[src/rtl/i2c_master_ctrl.sv]
// i2c_master_ctrl: byte-level I2C master (START / WRITE / READ / STOP) with
// open-drain SCL/SDA, clock stretching and a valid/ready command interface.
module i2c_master_ctrl #(
  parameter int unsigned CLK_DIV = 16
) (
  input  logic       clk,
  input  logic       reset,
  input  logic       cmd_valid,
  output logic       cmd_ready,
  input  logic [1:0] cmd,
  input  logic [7:0] cmd_data,
  input  logic       cmd_nack,
  output logic       rsp_valid,
  output logic [7:0] rsp_data,
  output logic       rsp_ack,
  output logic       busy,
  input  logic       scl_i,
  input  logic       sda_i,
  output logic       scl_o,
  output logic       sda_o
);

  localparam int unsigned CNT_W = $clog2(CLK_DIV + 2);
  localparam logic [CNT_W-1:0] QLAST = CNT_W'(CLK_DIV - 1);
  localparam logic [CNT_W-1:0] RLAST = CNT_W'(CLK_DIV + 1);

  localparam logic [1:0] CMD_START = 2'b00;
  localparam logic [1:0] CMD_WRITE = 2'b01;
  localparam logic [1:0] CMD_READ  = 2'b10;
  localparam logic [1:0] CMD_STOP  = 2'b11;

  typedef enum logic [3:0] {
    IDLE,
    START_Q0, START_Q1, START_Q2, START_Q3,
    BIT_P0, BIT_P1, BIT_P2, BIT_P3,
    STOP_Q0, STOP_Q1, STOP_Q2, STOP_Q3,
    DONE
  } state_e;

  state_e           state_q;
  logic [CNT_W-1:0] cnt_q;
  logic [3:0]       bit_q;
  logic [1:0]       cmd_q;
  logic [7:0]       data_q;
  logic             nack_q;
  logic [7:0]       shift_q;
  logic             ack_smp_q;
  logic             scl_meta_q, scl_sync_q, sda_meta_q, sda_sync_q;

  logic released_c, cnt_step_c, quarter_end_c;

  // SDA level driven in bit slot idx (slot 8 is the ACK slot)
  function automatic logic bit_level(input logic [1:0] c, input logic [7:0] d,
                                     input logic n, input logic [3:0] idx);
    logic lvl;
    lvl = 1'b1;
    if (idx == 4'd8) begin
      lvl = (c == CMD_READ) ? n : 1'b1;
    end else if (c == CMD_WRITE) begin
      lvl = d[3'(4'd7 - idx)];
    end
    return lvl;
  endfunction

  // Two-flop synchronizers for the pad levels; idle bus reads high
  always_ff @(posedge clk or posedge reset) begin
    if (reset) begin
      scl_meta_q <= 1'b1;
      scl_sync_q <= 1'b1;
      sda_meta_q <= 1'b1;
      sda_sync_q <= 1'b1;
    end else begin
      scl_meta_q <= scl_i;
      scl_sync_q <= scl_meta_q;
      sda_meta_q <= sda_i;
      sda_sync_q <= sda_meta_q;
    end
  end

  // Quarter timing: released quarters wait out the synchronizer, then count only while SCL is high
  always_comb begin
    released_c    = 1'b0;
    cnt_step_c    = 1'b1;
    quarter_end_c = (cnt_q == QLAST);
    if ((state_q == START_Q1) || (state_q == BIT_P1) || (state_q == STOP_Q1)) begin
      released_c = 1'b1;
    end
    if (released_c) begin
      cnt_step_c    = (cnt_q < CNT_W'(2)) || scl_sync_q;
      quarter_end_c = (cnt_q == RLAST) && scl_sync_q;
    end
  end

  // Command FSM with registered bus and response outputs
  always_ff @(posedge clk or posedge reset) begin
    if (reset) begin
      state_q   <= IDLE;
      cnt_q     <= '0;
      bit_q     <= '0;
      cmd_q     <= CMD_START;
      data_q    <= '0;
      nack_q    <= 1'b0;
      shift_q   <= '0;
      ack_smp_q <= 1'b1;
      scl_o     <= 1'b1;
      sda_o     <= 1'b1;
      cmd_ready <= 1'b1;
      rsp_valid <= 1'b0;
      rsp_data  <= '0;
      rsp_ack   <= 1'b0;
      busy      <= 1'b0;
    end else begin
      rsp_valid <= 1'b0;
      if ((state_q != IDLE) && (state_q != DONE)) begin
        if (quarter_end_c) begin
          cnt_q <= '0;
        end else if (cnt_step_c) begin
          cnt_q <= cnt_q + CNT_W'(1);
        end
      end
      case (state_q)
        IDLE, DONE: begin
          state_q <= IDLE;
          if (cmd_valid && cmd_ready) begin
            cmd_q     <= cmd;
            data_q    <= cmd_data;
            nack_q    <= cmd_nack;
            cnt_q     <= '0;
            bit_q     <= '0;
            cmd_ready <= 1'b0;
            if (cmd == CMD_START) begin
              state_q <= START_Q0;
              sda_o   <= 1'b1;
            end else if (!busy) begin
              // No bus owned: complete immediately without touching the lines
              state_q   <= DONE;
              cmd_ready <= 1'b1;
              rsp_valid <= 1'b1;
              rsp_ack   <= 1'b0;
            end else if (cmd == CMD_STOP) begin
              state_q <= STOP_Q0;
              scl_o   <= 1'b0;
              sda_o   <= 1'b0;
            end else begin
              state_q <= BIT_P0;
              scl_o   <= 1'b0;
              sda_o   <= bit_level(cmd, cmd_data, cmd_nack, 4'd0);
            end
          end
        end
        START_Q0: if (quarter_end_c) begin state_q <= START_Q1; scl_o <= 1'b1; end
        START_Q1: if (quarter_end_c) begin state_q <= START_Q2; sda_o <= 1'b0; end
        START_Q2: if (quarter_end_c) begin state_q <= START_Q3; scl_o <= 1'b0; end
        START_Q3: if (quarter_end_c) begin
          state_q   <= DONE;
          busy      <= 1'b1;
          cmd_ready <= 1'b1;
          rsp_valid <= 1'b1;
          rsp_ack   <= 1'b0;
        end
        BIT_P0: if (quarter_end_c) begin state_q <= BIT_P1; scl_o <= 1'b1; end
        BIT_P1: if (quarter_end_c) begin state_q <= BIT_P2; end
        BIT_P2: if (quarter_end_c) begin
          state_q <= BIT_P3;
          scl_o   <= 1'b0;
          if (bit_q == 4'd8) begin
            ack_smp_q <= sda_sync_q;
          end else begin
            shift_q <= {shift_q[6:0], sda_sync_q};
          end
        end
        BIT_P3: if (quarter_end_c) begin
          if (bit_q == 4'd8) begin
            state_q   <= DONE;
            cmd_ready <= 1'b1;
            rsp_valid <= 1'b1;
            rsp_ack   <= (cmd_q == CMD_WRITE) && !ack_smp_q;
            if (cmd_q == CMD_READ) begin
              rsp_data <= shift_q;
            end
          end else begin
            state_q <= BIT_P0;
            bit_q   <= bit_q + 4'd1;
            sda_o   <= bit_level(cmd_q, data_q, nack_q, bit_q + 4'd1);
          end
        end
        STOP_Q0: if (quarter_end_c) begin state_q <= STOP_Q1; scl_o <= 1'b1; end
        STOP_Q1: if (quarter_end_c) begin state_q <= STOP_Q2; end
        STOP_Q2: if (quarter_end_c) begin state_q <= STOP_Q3; sda_o <= 1'b1; end
        STOP_Q3: if (quarter_end_c) begin
          state_q   <= DONE;
          busy      <= 1'b0;
          cmd_ready <= 1'b1;
          rsp_valid <= 1'b1;
          rsp_ack   <= 1'b0;
        end
        default: state_q <= IDLE;
      endcase
    end
  end

endmodule

[config.mk]
export PLATFORM = ihp-sg13g2
export DESIGN_NAME = i2c_master_ctrl
export DESIGN_NICKNAME = d
export VERILOG_FILES = /design/src/rtl/i2c_master_ctrl.sv
export SDC_FILE = /design/constraint.sdc
export NUM_CORES = 1
export LEC_CHECK = 0
export ABC_AREA = 1
export BUFFER_PORTS_ARGS = -buffer_cell sg13g2_buf_2
export CAP_MARGIN = 20
export CORE_MARGIN = 20
export CORE_UTILIZATION = 55
export CTS_CLUSTER_DIAMETER = 30
export DETAILED_ROUTE_END_ITERATION = 8
export GPL_ROUTABILITY_DRIVEN = 0
export PLACE_DENSITY_LB_ADDON = 0.1
export SLEW_MARGIN = 20
export SYNTH_ARGS = -nofsm -noshare
export SYNTH_HDL_FRONTEND = slang
export SYNTH_SLANG_ARGS = --single-unit
[constraint.sdc]
create_clock -name clk -period 1.7 [get_ports clk]
set_input_delay 0.34 -clock clk [delete_from_list [all_inputs] [get_ports clk]]
set_output_delay 0.34 -clock clk [all_outputs]
set_load 0.01 [all_outputs]
==> results of run 1 <==
## logic make-up (layout without fill, tap and decap cells)
logic type | count (synthesis) | after routing | synth area share [%]
simple gates | 153 | 153 | 26.1
flops | 51 | 51 | 53.4
xor+xnor | 2 | 2 | 0.620
compound gates | 49 | 49 | 9.58
buf+inv | 47 | 105 | 6.82
mux | 9 | 9 | 3.49
## final timing paths
| check | start | end | slack [ns] | depth (start not counted) |
|---|---|---|---|---|
| min reg2reg | sda_meta_q$_DFF_PP1_ | sda_sync_q$_DFF_PP1_ | 0.20 | 0 |
| min in group asynchronous | reset | rsp_data[0]$_DFFE_PP0P_ | 0.45 | 2 |
| max | state_q[0]$_DFFE_PP0P_ | data_q[0]$_DFFE_PP0P_ | 0.29 | 7 |
| min | sda_meta_q$_DFF_PP1_ | sda_sync_q$_DFF_PP1_ | 0.20 | 0 |
| max reg2reg | state_q[0]$_DFFE_PP0P_ | data_q[0]$_DFFE_PP0P_ | 0.29 | 7 |
| max in group asynchronous | reset | data_q[0]$_DFFE_PP0P_ | 0.89 | 4 |
## worst max-delay path: stages (launching register included)
cell and delay, ns:
dfrbpq_1 0.23, inv_1 0.07, nor2_1 0.11, nand2_1 0.10, o21ai_1 0.12, nand2_1 0.25, buf_1 0.23, mux2_1 0.17
## cell usage in the layout (no fill, tap or decap)
master and n:
nand2_1 80, dfrbpq_1 51, inv_1 43, o21ai_1 36
buf_2 32, nor2_1 29, buf_1 17, nand3_1 14
a21oi_1 11, buf_4 10, mux2_1 9, nor2b_1 7
nor2_2 5, nand2_2 5, nand2b_1 4, nor3_1 3
inv_2 3, nand4_1 3, a22oi_1 2, xnor2_1 2
nand3b_1 1, and3_1 1, and2_1 1
## cell type report
class	instances	area (um^2)
fill	415	2800
sequential	51	2500
multi-input combinational	213	1860
timing repair buffer	50	428
inverter	41	229
clock buffer	9	131
clock inverter	5	27.2
## power groups by stage
stage	clock network (mW)	registers (mW)	logic, mW
6_report	0.473	2.22	1.10
5_1_grt	0.526	2.24	1.26
4_1_cts	0.486	2.22	1.10
3_5_place_dp	0	2.24	1.10
3_3_place_gp	0	2.24	1.08
2_1_floorplan	0	2.20	0.831
## through the flow
stage,area (um^2),cells,utilization (%),hold WS [ns]
floorplan,4680,311,-,0.184
CTS,5150,367,64.6,0.197
global route,5170,369,64.9,0.185
global placement,5000,353,62.7,0.186
finish,5170,369,64.9,0.200
detailed placement,5000,353,62.7,0.186
## flip-flops by register name (all words and copies together), names as in the netlist, 2 cells and up
signal,count
state_q,4
cnt_q,5
bit_q,4
data_q,8
shift_q,8
rsp_data,8
cmd_q,2
## layer usage
metal / GRT usage (%) / wire (um)
Metal2: 17.4 / 4370
Metal3: 9.73 / 3250
Metal4: 0 / 179
Metal5: 0 / 0
## what timing repair did
| item | 4_1_cts | 5_1_grt |
|---|---|---|
| endpoints found under the setup margin | 0 | 5 |
| hold endpoints to repair | 0 | 0 |
| setup buffers | 0 | 2 |
==> impl_results.html, run 1 <==
<table>
<tr><th>Metric</th><th>Value</th></tr>
<tr><th colspan="2">Outcome</th></tr>
<tr><td>Run status</td><td>finished, final reports clean</td></tr>
<tr><th colspan="2">Worst setup path</th></tr>
<tr><td>Data arrival time of the worst path</td><td>about 1.5 ns</td></tr>
<tr><td>Required time reported for the critical path endpoint</td><td>around 1.8 ns</td></tr>
<tr><td>CP Class</td><td>reg -&gt; reg</td></tr>
<tr><td>Peak fanout along the critical path</td><td>8</td></tr>
<tr><td>Critical path launch point type</td><td>register</td></tr>
<tr><td>Kind of capture point of the worst setup path</td><td>register</td></tr>
<tr><th colspan="2">Synthesis</th></tr>
<tr><td>Warnings from Yosys</td><td>1</td></tr>
<tr><td>Cell area after technology mapping</td><td>4680 um^2</td></tr>
<tr><td>Commonest cells in the synthesized netlist</td><td>80 x nand2_1, 51 x dfrbpq_1, 38 x inv_1, 36 x o21ai_1, 29 x nor2_1</td></tr>
<tr><td>Portion of the post-synthesis area used by sequential elements</td><td>between 50% and 60%</td></tr>
<tr><td>Register bit count reported by yosys</td><td>51</td></tr>
<tr><td>Top-count cell post-synth</td><td>nand2_1</td></tr>
<tr><td>Net Count, Synth</td><td>327</td></tr>
<tr><td>Avg Inst Size Synth</td><td>~15 um^2</td></tr>
<tr><td>Share of the synthesized area in the top cell type</td><td>about 53%</td></tr>
<tr><td>Biggest area contributors in the synthesized netlist</td><td>dfrbpq_1 53%, nand2_1 12%, o21ai_1 7.0%</td></tr>
<tr><td>Library cells used by synthesis</td><td>23</td></tr>
<tr><td>Cells after synthesis</td><td>311</td></tr>
<tr><td>Dominant synthesized flop cell</td><td>dfrbpq_1</td></tr>
<tr><td>Most area-hungry cell type in the Yosys netlist</td><td>dfrbpq_1</td></tr>
<tr><th colspan="2">Layout</th></tr>
<tr><td>Area growth syn-to-layout</td><td>10.6%</td></tr>
<tr><td>Proportion of layout cells with a drive suffix above 1</td><td>14.9%</td></tr>
<tr><td>Diode count</td><td>0</td></tr>
<tr><td>Net count of the finished layout</td><td>382</td></tr>
<tr><th colspan="2">Timing</th></tr>
<tr><td>Setup Viol. Count Final</td><td>0</td></tr>
<tr><td>Worst relative slew slack</td><td>90.0%</td></tr>
<tr><td>Pin slew with the least headroom to its limit</td><td>0.250 ns</td></tr>
<tr><td>Final-report hold violation count</td><td>0</td></tr>
<tr><td>Worst-case setup margin in the final layout</td><td>0.295 ns</td></tr>
<tr><td>Number of slew-limit violations in the final report</td><td>0</td></tr>
<tr><td>Aggregate negative setup slack</td><td>0 ns</td></tr>
<tr><td>Maximum clock skew at final layout</td><td>0.00773 ns</td></tr>
<tr><td>Unrepaired setup endpoints after global routing</td><td>false</td></tr>
<tr><td>Max-fanout violation count</td><td>0</td></tr>
<tr><td>Peak clock frequency supported by timing</td><td>between 700 and 800 MHz</td></tr>
<tr><td>Ratio of final minimum period to clock period</td><td>between 80% and 90%</td></tr>
<tr><td>Final min period</td><td>1.41 ns</td></tr>
<tr><th colspan="2">Floorplan</th></tr>
<tr><td>Floorplan Core Area</td><td>7970 um^2</td></tr>
<tr><td>Site row count</td><td>23</td></tr>
<tr><td>Die height</td><td>132 um</td></tr>
<tr><td>Die area</td><td>17500 um^2</td></tr>
<tr><td>Floorplan die width</td><td>132 um</td></tr>
<tr><td>Initial standard-cell utilization of the core</td><td>slightly below 60%</td></tr>
<tr><td>Number of I/O pins</td><td>30</td></tr>
<tr><td>Tapcells inserted</td><td>0</td></tr>
<tr><th colspan="2">Detailed routing</th></tr>
<tr><td>Number of routed nets with antenna violations</td><td>0</td></tr>
<tr><td>Initial DRC count</td><td>119</td></tr>
<tr><td>DRC viols</td><td>0</td></tr>
<tr><td>Per-cell via count in the routed design</td><td>slightly below 6</td></tr>
<tr><td>WL final</td><td>7800 um</td></tr>
<tr><td>Initial DRT Pass Iterations</td><td>4</td></tr>
<tr><td>Routed length per instance</td><td>~21 um</td></tr>
<tr><td>Detailed-route via count</td><td>2144</td></tr>
<tr><th colspan="2">GRT</th></tr>
<tr><td>Vias in the first global route</td><td>2108</td></tr>
<tr><td>First-pass GRT wire length</td><td>12900 um</td></tr>
<tr><td>Antenna violations before repair</td><td>0</td></tr>
<tr><td>Overflow left after global routing</td><td>0</td></tr>
<tr><td>Pin count of the biggest net entering global routing</td><td>9</td></tr>
<tr><td>GRT Total Usage</td><td>6.55%</td></tr>
<tr><th colspan="2">CTS</th></tr>
<tr><td>Cells resized by post-CTS repair</td><td>0</td></tr>
<tr><td>H-tree depth</td><td>3</td></tr>
<tr><td>Number of buffers between clock root and the deepest sink</td><td>2</td></tr>
<tr><td>TritonCTS clock tree</td><td>done</td></tr>
<tr><td>TritonCTS buffer count</td><td>9</td></tr>
<tr><td>Total number of clock tree sinks</td><td>between 50 and 60</td></tr>
<tr><td>Reg clk slew, reported paths</td><td>0.06 ns</td></tr>
<tr><td>Number of buffers inserted by hold repair at cts</td><td>0</td></tr>
<tr><td>Clk Latency, worst-skew pair</td><td>0.24 ns</td></tr>
<tr><td>Clock root buffer</td><td>buf_4</td></tr>
<tr><th colspan="2">Pwr</th></tr>
<tr><td>Combinational cell fraction of total power</td><td>28.9%</td></tr>
<tr><td>Power per Cell Area</td><td>731 nW/um^2</td></tr>
<tr><td>Design Power</td><td>3.78 mW</td></tr>
<tr><td>Maximum resistive drop on vdd</td><td>around 5.5 mV</td></tr>
<tr><td>Proportion of power drawn by flip-flops and latches</td><td>58.6%</td></tr>
<tr><td>Switching part of the total power</td><td>28.7%</td></tr>
<tr><td>Static leakage</td><td>197 nW</td></tr>
<tr><td>Relative contribution of the clock network to total power</td><td>about 13%</td></tr>
<tr><td>Internal power of the cells</td><td>2.70 mW</td></tr>
<tr><td>Sw power</td><td>1.09 mW</td></tr>
<tr><th colspan="2">Placed design</th></tr>
<tr><td>Number of port buffers</td><td>29</td></tr>
<tr><td>Setup slack at placement</td><td>0.185 ns</td></tr>
<tr><td>Post-DP HPWL</td><td>6140 um</td></tr>
<tr><th colspan="2">Hold path</th></tr>
<tr><td>Hold Crit Class</td><td>reg -&gt; reg</td></tr>
<tr><th colspan="2">Flow run</th></tr>
<tr><td># Max-Cap Violations</td><td>0</td></tr>
</table>
Power figures use the tool's default switching activity.
==> run 2, diff against run 1 <==
CORE_UTILIZATION = 52   (was 55)
clock period = 1.2 ns   (was 1.7 ns; I/O delays follow)
==> impl_results.html, run 2 (same netlist as run 1, synthesis figures left out) <==
<table>
<tr><th>Metric</th><th>Value</th></tr>
<tr><th colspan="2">Worst setup path</th></tr>
<tr><td>Critical path launch point type</td><td>register</td></tr>
<tr><td>Kind of capture point of the worst setup path</td><td>register</td></tr>
<tr><td>Reg2reg end</td><td>bit_q[0]$_DFFE_PP0P_</td></tr>
<tr><td>Data arrival time of the worst path</td><td>between 1 and 1.5 ns</td></tr>
<tr><td>Required time reported for the critical path endpoint</td><td>1.32 ns</td></tr>
<tr><td>Number of cell instances on the worst register-to-register path</td><td>11</td></tr>
<tr><td>R2r startpoint</td><td>state_q[1]$_DFFE_PP0P_</td></tr>
<tr><td>CP Class</td><td>reg -&gt; reg</td></tr>
<tr><td>Peak fanout along the critical path</td><td>5</td></tr>
<tr><td>Slack of the worst reg-to-reg path</td><td>-0.04 ns</td></tr>
<tr><th colspan="2">GRT</th></tr>
<tr><td>Vias in the first global route</td><td>2208</td></tr>
<tr><td>GRT Total Usage</td><td>6.37%</td></tr>
<tr><td>Overflow left after global routing</td><td>0</td></tr>
<tr><td>Pin count of the biggest net entering global routing</td><td>9</td></tr>
<tr><td>Antenna violations before repair</td><td>0</td></tr>
<tr><td>First-pass GRT wire length</td><td>12900 um</td></tr>
<tr><th colspan="2">Floorplan</th></tr>
<tr><td>Die height</td><td>between 100 and 150 um</td></tr>
<tr><td>Initial standard-cell utilization of the core</td><td>a little over half</td></tr>
<tr><td>Floorplan Core Area</td><td>8580 um^2</td></tr>
<tr><td>Site row count</td><td>24</td></tr>
<tr><td>Floorplan die width</td><td>roughly 130 um</td></tr>
<tr><td>Number of I/O pins</td><td>30</td></tr>
<tr><td>Tapcells inserted</td><td>0</td></tr>
<tr><td>Die area</td><td>18200 um^2</td></tr>
<tr><th colspan="2">CTS</th></tr>
<tr><td>Reg clk slew, reported paths</td><td>0.06 ns</td></tr>
<tr><td>Clk Latency, worst-skew pair</td><td>0.24 ns</td></tr>
<tr><td>TritonCTS buffer count</td><td>9</td></tr>
<tr><td>Number of buffers inserted by hold repair at cts</td><td>0</td></tr>
<tr><td>Number of buffers between clock root and the deepest sink</td><td>2</td></tr>
<tr><td>H-tree depth</td><td>3</td></tr>
<tr><td>TritonCTS clock tree</td><td>done</td></tr>
<tr><td>Clock root buffer</td><td>buf_4</td></tr>
<tr><td>Total number of clock tree sinks</td><td>51</td></tr>
<tr><th colspan="2">Detailed routing</th></tr>
<tr><td>Detailed-route via count</td><td>2293</td></tr>
<tr><td>Number of routed nets with antenna violations</td><td>0</td></tr>
<tr><td>Per-cell via count in the routed design</td><td>about 5.7</td></tr>
<tr><td>WL final</td><td>8350 um</td></tr>
<tr><td>Routed length per instance</td><td>20.6 um</td></tr>
<tr><td>Initial DRC count</td><td>89</td></tr>
<tr><td>DRC viols</td><td>0</td></tr>
<tr><td>Initial DRT Pass Iterations</td><td>4</td></tr>
<tr><th colspan="2">Outcome</th></tr>
<tr><td>Run status</td><td>finished, violations left</td></tr>
<tr><td>Failing checks</td><td>negative setup slack</td></tr>
<tr><th colspan="2">Timing</th></tr>
<tr><td>Worst-case setup margin in the final layout</td><td>-0.0403 ns</td></tr>
<tr><td>Unrepaired setup endpoints after global routing</td><td>true</td></tr>
<tr><td>Final min period</td><td>1.24 ns</td></tr>
<tr><td>Aggregate negative setup slack</td><td>-0.135 ns</td></tr>
<tr><td>Ratio of final minimum period to clock period</td><td>103%</td></tr>
<tr><td>Peak clock frequency supported by timing</td><td>806 MHz</td></tr>
<tr><td>Setup Viol. Count Final</td><td>6</td></tr>
<tr><td>Max-fanout violation count</td><td>0</td></tr>
<tr><td>Number of slew-limit violations in the final report</td><td>0</td></tr>
<tr><td>Pin slew with the least headroom to its limit</td><td>roughly 0.24 ns</td></tr>
<tr><td>Worst relative slew slack</td><td>between 90% and 100%</td></tr>
<tr><td>Maximum clock skew at final layout</td><td>0.0118 ns</td></tr>
<tr><td>Final-report hold violation count</td><td>0</td></tr>
<tr><th colspan="2">Placed design</th></tr>
<tr><td>Post-DP HPWL</td><td>6260 um</td></tr>
<tr><td>Number of port buffers</td><td>29</td></tr>
<tr><td>Number of cells after detailed placement</td><td>between 300 and 400</td></tr>
<tr><td>Setup slack at placement</td><td>-0.0644 ns</td></tr>
<tr><th colspan="2">Layout</th></tr>
<tr><td>Area growth syn-to-layout</td><td>20.3%</td></tr>
<tr><td>Most frequent standard cell in the layout excluding fill and tap cells</td><td>nand2_1</td></tr>
<tr><td>Post-layout utilization of the core</td><td>65.6%</td></tr>
<tr><td>Area of the multi-input gates</td><td>1910 um^2</td></tr>
<tr><td>Fill cell total of the finished layout</td><td>452</td></tr>
<tr><td>Top library cells by usage in the layout, fill and taps aside</td><td>73 x nand2_1, 45 x dfrbpq_1, 40 x inv_1, 40 x buf_1, 38 x buf_2</td></tr>
<tr><td>Net count of the finished layout</td><td>between 400 and 500</td></tr>
<tr><td>Diode count</td><td>0</td></tr>
<tr><td>Proportion of layout cells with a drive suffix above 1</td><td>about 22%</td></tr>
<tr><td>Final non-filler cell total</td><td>405</td></tr>
<tr><td>Register cell area after layout</td><td>2510 um^2</td></tr>
<tr><td>Top Registers</td><td>data_q x8, rsp_data x8, shift_q x8</td></tr>
<tr><th colspan="2">Hold path</th></tr>
<tr><td>Hold wc startpoint</td><td>sda_i</td></tr>
<tr><td>Hold endpoint</td><td>sda_meta_q$_DFF_PP1_</td></tr>
<tr><td>Hold Crit Class</td><td>in -&gt; reg</td></tr>
<tr><td>Number of cells on the worst hold path</td><td>2</td></tr>
<tr><th colspan="2">Pwr</th></tr>
<tr><td>Maximum resistive drop on vdd</td><td>roughly 15 mV</td></tr>
<tr><td>Static leakage</td><td>213 nW</td></tr>
<tr><td>Power per Cell Area</td><td>between 1000 and 1500 nW/um^2</td></tr>
<tr><th colspan="2">Flow run</th></tr>
<tr><td># Max-Cap Violations</td><td>0</td></tr>
</table>
==> run 2: power breakdown <==
| group | switching (mW) | internal, mW |
|---|---|---|
| clock network | 0.375 | 0.289 |
| registers | 0.208 | 2.93 |
| logic | 1.08 | 0.842 |
==> run 2: what timing repair did <==
| action | 4_1_cts | 5_1_grt |
|---|---|---|
| pin swaps | 2 | 19 |
| setup buffers | 2 | 19 |
| endpoints found under the setup margin | 24 | 42 |
| resized for setup | 5 | 28 |
==> run 2: stage by stage <==
| stage | power [mW] | cell area, um^2 | hold slack [ns] |
|---|---|---|---|
| 4_1_cts | 5.51 | 5360 | 0.103 |
| 5_1_grt | 6.04 | 5630 | 0.0961 |
| 3_3_place_gp | 4.78 | 5170 | 0.184 |
| 2_1_floorplan | 4.29 | 4680 | 0.184 |
| 6_report | 5.72 | 5630 | 0.115 |
| 3_5_place_dp | 4.82 | 5170 | 0.190 |
==> run 2: final cells by class <==
| type | instances | area share [%] |
|---|---|---|
| clock buffer | 9 | 2.32 |
| sequential | 51 | 44.6 |
| inverter | 41 | 4.16 |
| timing repair buffer | 86 | 14.5 |
| clock inverter | 5 | 0.483 |
| multi-input combinational | 213 | 33.9 |
==> run 2: layer usage <==
metal	up-vias	routed length (um)	GRT usage, %
Metal1	1212	-	-
Metal2	1019	4470	16.0
Metal3	62	3640	10.1
Metal4	0	241	0.132
Metal5	-	0	0
==> run 2: how the worst max path moves through the flow <==
stage	end	slack, ns	startpoint	depth (start not counted)
6_report	bit_q[0]$_DFFE_PP0P_	-0.04	state_q[1]$_DFFE_PP0P_	11
3_5_place_dp	sda_o$_DFFE_PP1P_	-0.06	state_q[3]$_DFFE_PP0P_	10
5_1_grt	bit_q[0]$_DFFE_PP0P_	-0.11	state_q[1]$_DFFE_PP0P_	11
3_3_place_gp	sda_o$_DFFE_PP1P_	0.009	state_q[0]$_DFFE_PP0P_	10
2_1_floorplan	rsp_data[0]$_DFFE_PP0P_	0.1	state_q[1]$_DFFE_PP0P_	10
4_1_cts	bit_q[3]$_DFFE_PP0P_	0.002	cnt_q[2]$_DFF_PP0_	9
==> run 2: critical path: stages, from the launching register on <==
cell and delay, ns:
dfrbpq_2 0.22, inv_2 0.04, nor2_2 0.07, nand2_2 0.09
nand2_2 0.05, nand2_2 0.06, nor2_2 0.13, buf_2 0.13
o21ai_1 0.10, nor2_2 0.12, nand2_1 0.07, nand2_1 0.04
